$ cat src/rtl/count_seq_pkg.sv
// ============================================================================
// Module      : count_seq_pkg
// Description : Shared types, constants and helpers for the count sequence monitor.
// Revision    : 1.0 - initial release
// ============================================================================
`default_nettype none

package count_seq_pkg;

    localparam int CNT_W = 2;

    typedef enum logic [1:0] {
        ST_IDLE   = 2'd0,
        ST_ACQ    = 2'd1,
        ST_LOCKED = 2'd2,
        ST_FAULT  = 2'd3
    } state_t;

    function automatic logic [CNT_W-1:0] next_count(input logic [CNT_W-1:0] prev);
        return prev + CNT_W'(1);
    endfunction

endpackage

`default_nettype wire

$ cat src/rtl/count_seq_monitor_sat_counter.sv
// ============================================================================
// Module      : sat_counter
// Description : Saturating event counter; an increment coincident with clr yields 1.
// Revision    : 1.0 - initial release
// ============================================================================
`default_nettype none

module sat_counter #(
    parameter int W = 8
) (
    input  logic         clk,
    input  logic         rst,
    input  logic         inc,
    input  logic         clr,
    output logic [W-1:0] cnt
);

    logic [W-1:0] cnt_q;

    always_ff @(posedge clk) begin
        if (rst) begin
            cnt_q <= '0;
        end else if (inc) begin
            if (clr) begin
                cnt_q <= W'(1);
            end else if (cnt_q != '1) begin
                cnt_q <= cnt_q + W'(1);
            end
        end else if (clr) begin
            cnt_q <= '0;
        end
    end

    assign cnt = cnt_q;

endmodule

`default_nettype wire

$ cat src/rtl/count_seq_monitor.sv
// ============================================================================
// Module      : count_seq_monitor
// Description : Checks a 2-bit counter stream advances by +1 mod 4; lock, fault,
//               wrap pulse, error and wrap statistics.
//               Optional wrap counter: COUNT_SEQ_MONITOR_WRAP_CNT_EN
// Revision    : 1.0 - initial release
// ============================================================================
`default_nettype none

module count_seq_monitor
    import count_seq_pkg::*;
#(
    parameter int LOCK_N = 4,
    parameter int ERR_W  = 8,
    parameter int WRAP_W = 8
) (
    input  logic              clk,
    input  logic              rst,
    input  logic              en,
    input  logic [CNT_W-1:0]  q_in,
    input  logic              clr,
    output logic              locked,
    output logic              fault,
    output logic              wrap_pulse,
    output logic [ERR_W-1:0]  err_cnt,
    output logic [WRAP_W-1:0] wrap_cnt
);

    localparam logic [3:0] C_LOCK_N = 4'(LOCK_N);

    state_t             state_q;
    logic [CNT_W-1:0]   prev_q;
    logic [3:0]         streak_q;
    logic [3:0]         streak_d;
    logic               locked_q;
    logic               fault_q;
    logic               wrap_pulse_q;
    logic               w_step_ok;
    logic               w_err_inc;
    logic               w_wrap_inc;

    assign w_step_ok  = (q_in == next_count(prev_q));
    assign w_err_inc  = en && (state_q == ST_LOCKED) && !w_step_ok;
    assign w_wrap_inc = en && (state_q == ST_LOCKED) && w_step_ok && (prev_q == '1);
    assign streak_d   = streak_q + 4'd1;

    always_ff @(posedge clk) begin
        if (rst) begin
            state_q      <= ST_IDLE;
            prev_q       <= '0;
            streak_q     <= '0;
            locked_q     <= 1'b0;
            fault_q      <= 1'b0;
            wrap_pulse_q <= 1'b0;
        end else begin
            wrap_pulse_q <= w_wrap_inc;
            // A violation on the same edge as clr must leave fault set.
            if (w_err_inc) begin
                fault_q <= 1'b1;
            end else if (clr) begin
                fault_q <= 1'b0;
            end
            if (en) begin
                prev_q <= q_in;
                case (state_q)
                    ST_IDLE: begin
                        streak_q <= '0;
                        state_q  <= ST_ACQ;
                    end
                    ST_ACQ, ST_FAULT: begin
                        // streak is already 0 on FAULT entry, so the recovery sample
                        // is judged exactly like a fresh ACQ step.
                        if (w_step_ok) begin
                            if (streak_d == C_LOCK_N) begin
                                streak_q <= '0;
                                state_q  <= ST_LOCKED;
                                locked_q <= 1'b1;
                            end else begin
                                streak_q <= streak_d;
                                state_q  <= ST_ACQ;
                            end
                        end else begin
                            streak_q <= '0;
                            state_q  <= ST_ACQ;
                        end
                    end
                    ST_LOCKED: begin
                        if (!w_step_ok) begin
                            state_q  <= ST_FAULT;
                            locked_q <= 1'b0;
                        end
                    end
                    default: begin
                        state_q <= ST_IDLE;
                    end
                endcase
            end
        end
    end

    sat_counter #(
        .W   (ERR_W)
    ) u_err_cnt (
        .clk (clk),
        .rst (rst),
        .inc (w_err_inc),
        .clr (clr),
        .cnt (err_cnt)
    );

`ifdef COUNT_SEQ_MONITOR_WRAP_CNT_EN
    logic [WRAP_W-1:0] wrap_cnt_q;

    always_ff @(posedge clk) begin
        if (rst) begin
            wrap_cnt_q <= '0;
        end else if (w_wrap_inc) begin
            wrap_cnt_q <= clr ? WRAP_W'(1) : wrap_cnt_q + WRAP_W'(1);
        end else if (clr) begin
            wrap_cnt_q <= '0;
        end
    end

    assign wrap_cnt = wrap_cnt_q;
`else
    assign wrap_cnt = '0;
`endif

    assign locked     = locked_q;
    assign fault      = fault_q;
    assign wrap_pulse = wrap_pulse_q;

endmodule

`default_nettype wire

$ cat config.mk
export PLATFORM = ihp-sg13g2
export DESIGN_NAME = count_seq_monitor
export DESIGN_NICKNAME = d
export VERILOG_FILES = /design/src/rtl/count_seq_pkg.sv /design/src/rtl/count_seq_monitor_sat_counter.sv /design/src/rtl/count_seq_monitor.sv
export SDC_FILE = /design/constraint.sdc
export NUM_CORES = 1
export LEC_CHECK = 0
export BUFFER_PORTS_ARGS = -buffer_cell sg13g2_buf_2
export CORE_AREA = 18 18 83 86
export CTS_CLUSTER_SIZE = 8
export DETAILED_ROUTE_END_ITERATION = 10
export DIE_AREA = 0 0 101 104
export PLACE_DENSITY_LB_ADDON = 0.15
export SYNTH_ARGS = -nofsm -noshare
export SYNTH_HDL_FRONTEND = slang
export SYNTH_SLANG_ARGS = --single-unit
$ cat constraint.sdc
create_clock -name clk -period 3.7 [get_ports clk]
set_clock_uncertainty 0.1 [all_clocks]
set_input_delay 0.74 -clock clk [delete_from_list [all_inputs] [get_ports clk]]
set_output_delay 0.74 -clock clk [all_outputs]
set_load 0.02 [all_outputs]
==> metrics.txt <==
Synth area leaders=dfrbpq_1, nand4_1, nand2_1; Synth-to-Final Area Change=14.2%; final net count=182; max-slew violation total from the final report=0; Die W=101 um; Overall Global Routing Usage=5.12%; warnings from Yosys=1; CTS sink cnt=19; ys flop type=dfrbpq_1; hold_buf cts=0; ANT nets after route=0; Via density=5.59; status=finished, final reports clean; routed wl Metal3=1.51 mm; I/O pin total=25; Post-Syn Area=0.00207 mm2; CP startpoint=q_in[1]; final wirelength=3.54 mm; Period minus WS final=1720 ps; Final Power=0.379 mW; antenna fix cells=0; Slew @ Worst Pin=240 ps; setup TNS=0 ps; core footprint=0.00413 mm2; row count=17; reg2reg setup slack=2360 ps; htree depth=2; placed cell count=169; routed len/inst=20.3 um; Mean Syn Cell Area=15.2 um2; TritonCTS clock tree=done; Hold Fails Final Rpt=0; CP Max Fanout=8; RePlAce Congestion=0.544; RSZ-0062 raised after global routing=false; critical path cell sequence=buf_2 > xnor2_1 > mux2_2 > nor4_1 > mux2_1; clk buf depth=2; sequential share of the synthesized area=44.9%; largest net degree at the start of global routing=9; DPL Wire Length=2.80 mm; kind of critical path=in2reg; worst slack at placement=1800 ps; Yosys top cell by area=dfrbpq_1; Req. time, crit path=3680 ps; Layout fillers=236; first-iteration detailed-routing DRC count=73; HP Class=reg2reg; final hold slack=219 ps; max-fanout violation count=0; Residual DRC=0; Tcrit/Tclk final=46.4%; TritonCTS buffer count=5; DIE AREA=0.0105 mm2; most frequent cells in the layout=buf_2, dfrbpq_1, tiehi, nand2_1, nand4_1; Cell Pwr Density=160 mW/mm2; Max Cap Violations=0; synthesized netlist cell count=136; VDD IR max=0.969 mV; DRT Metal2 WL=1.98 mm; crit path DAT=1700 ps; relative slew slack=90.4%; FF+latch count, synth=19; share of cells above drive strength 1=14.3%; area share of the largest cell type after synthesis=44.9%; Clk pin slew, worst setup/hold paths=60 ps; most common cell after layout, fill and taps aside=buf_2; worst r2r src=prev_q[1]; cts repair resizes=0; reg2reg end=u_err_cnt.cnt[2]; Leak=117 nW; postcts setup bufs=0; worst skew pair latency=200 ps; Final setup viols=0; Final WS setup=1980 ps; synth unique cells=31; initial antenna violation count=0; number of global-route vias before repair=963; Initial Util=50.2%; capture point of the critical path=u_err_cnt.cnt[2]; # Taps=0; Worst Setup End Kind=flip-flop; Port Buf Inserts=16; CTS root buffer=buf_2; via count=978; Die Height=104 um; startpoint types=primary input; Reg2Reg Depth=4; family with the most delay on the worst path=multiplexers; Worst path max stage delay=270 ps; CP max stage cell=mux2_2; Pre-antenna DRT Iters=4; first-pass GRT wire length=5.80 mm; critical path depth in cells=5; Metal4 wire length=53 um; grt total ovfl=0; fmax=582 MHz; crit path buf inv count=1; Final Non-Filler Cells=175
## tightest hold or removal path, stage by stage (launching register included)
cell and delay (ps):
dfrbpq_1 210, nand2b_1 50, nor4_1 40
## cell type report
class | instances | area, um2 | share of cell area [%]
sequential | 19 | 931 | 39.3
multi-input combinational | 95 | 971 | 41.0
tie | 27 | 196 | 8.28
clock buffer | 5 | 45.4 | 1.92
clock inverter | 1 | 5.44 | 0.230
timing repair buffer | 21 | 181 | 7.66
inverter | 7 | 38.1 | 1.61
## sequential cells by signal, indices dropped and copies added, names as in the netlist
register,cells
fault,1
streak_q,4
wrap_pulse,1
locked,1
prev_q,2
u_err_cnt.cnt,8
state_q,2
## worst min path at each step
stage                    from    endpoint  slack (ps)  cells after the start
floorplan           prev_q[1]  wrap_pulse         180                      2
global placement    prev_q[1]  wrap_pulse         200                      2
detailed placement  prev_q[1]  wrap_pulse         210                      2
CTS                 prev_q[1]  wrap_pulse         220                      2
global route        prev_q[1]  wrap_pulse         250                      2
finish              prev_q[1]  wrap_pulse         220                      2
## layer usage
layer,up-vias,part of all wire (%),track usage [%]
Metal4,0,1.5,0
Metal2,429,56,14.1
Metal1,533,-,-
Metal5,-,0,0
Metal3,16,43,7.40
## per-stage QoR
step	utilization (%)	area, um2
floorplan	-	2260
global placement	56.1	2320
detailed placement	56.1	2320
CTS	57.3	2370
global route	57.3	2370
finish	57.3	2370
## power breakdown
group / internal, mW / switching [mW]
Sequential: 0.278 / 0.00139
Combinational: 0.00918 / 0.0176
Clock: 0.0277 / 0.0450
Total: 0.315 / 0.0640
## kinds of logic (layout without fill, tap and decap cells)
group | Yosys count | in the layout | synth area share, %
flip-flops | 19 | 19 | 44.9
XOR/XNOR | 1 | 1 | 0.700
AND/OR/NAND/NOR | 71 | 71 | 32.2
buffers and inverters | 20 | 34 | 7.61
multiplexers | 7 | 7 | 6.39
other | 2 | 27 | 0.700
AO/OA/AOI/OAI | 16 | 16 | 7.52
## synth_stat cells (2+ instances only)
cell type   n
nand3_1     6
mux2_1      4
nand4_1    10
mux2_2      3
and2_1      6
nor2b_1     4
and4_1      2
nand3b_1    3
nor3_1      5
o21ai_1     4
nand2b_1    6
a21oi_1     9
buf_1      10
nand2_1    13
inv_1       7
nor2_1      8
nor4_1      4
dfrbpq_1   19
Power figures use the tool's default switching activity.
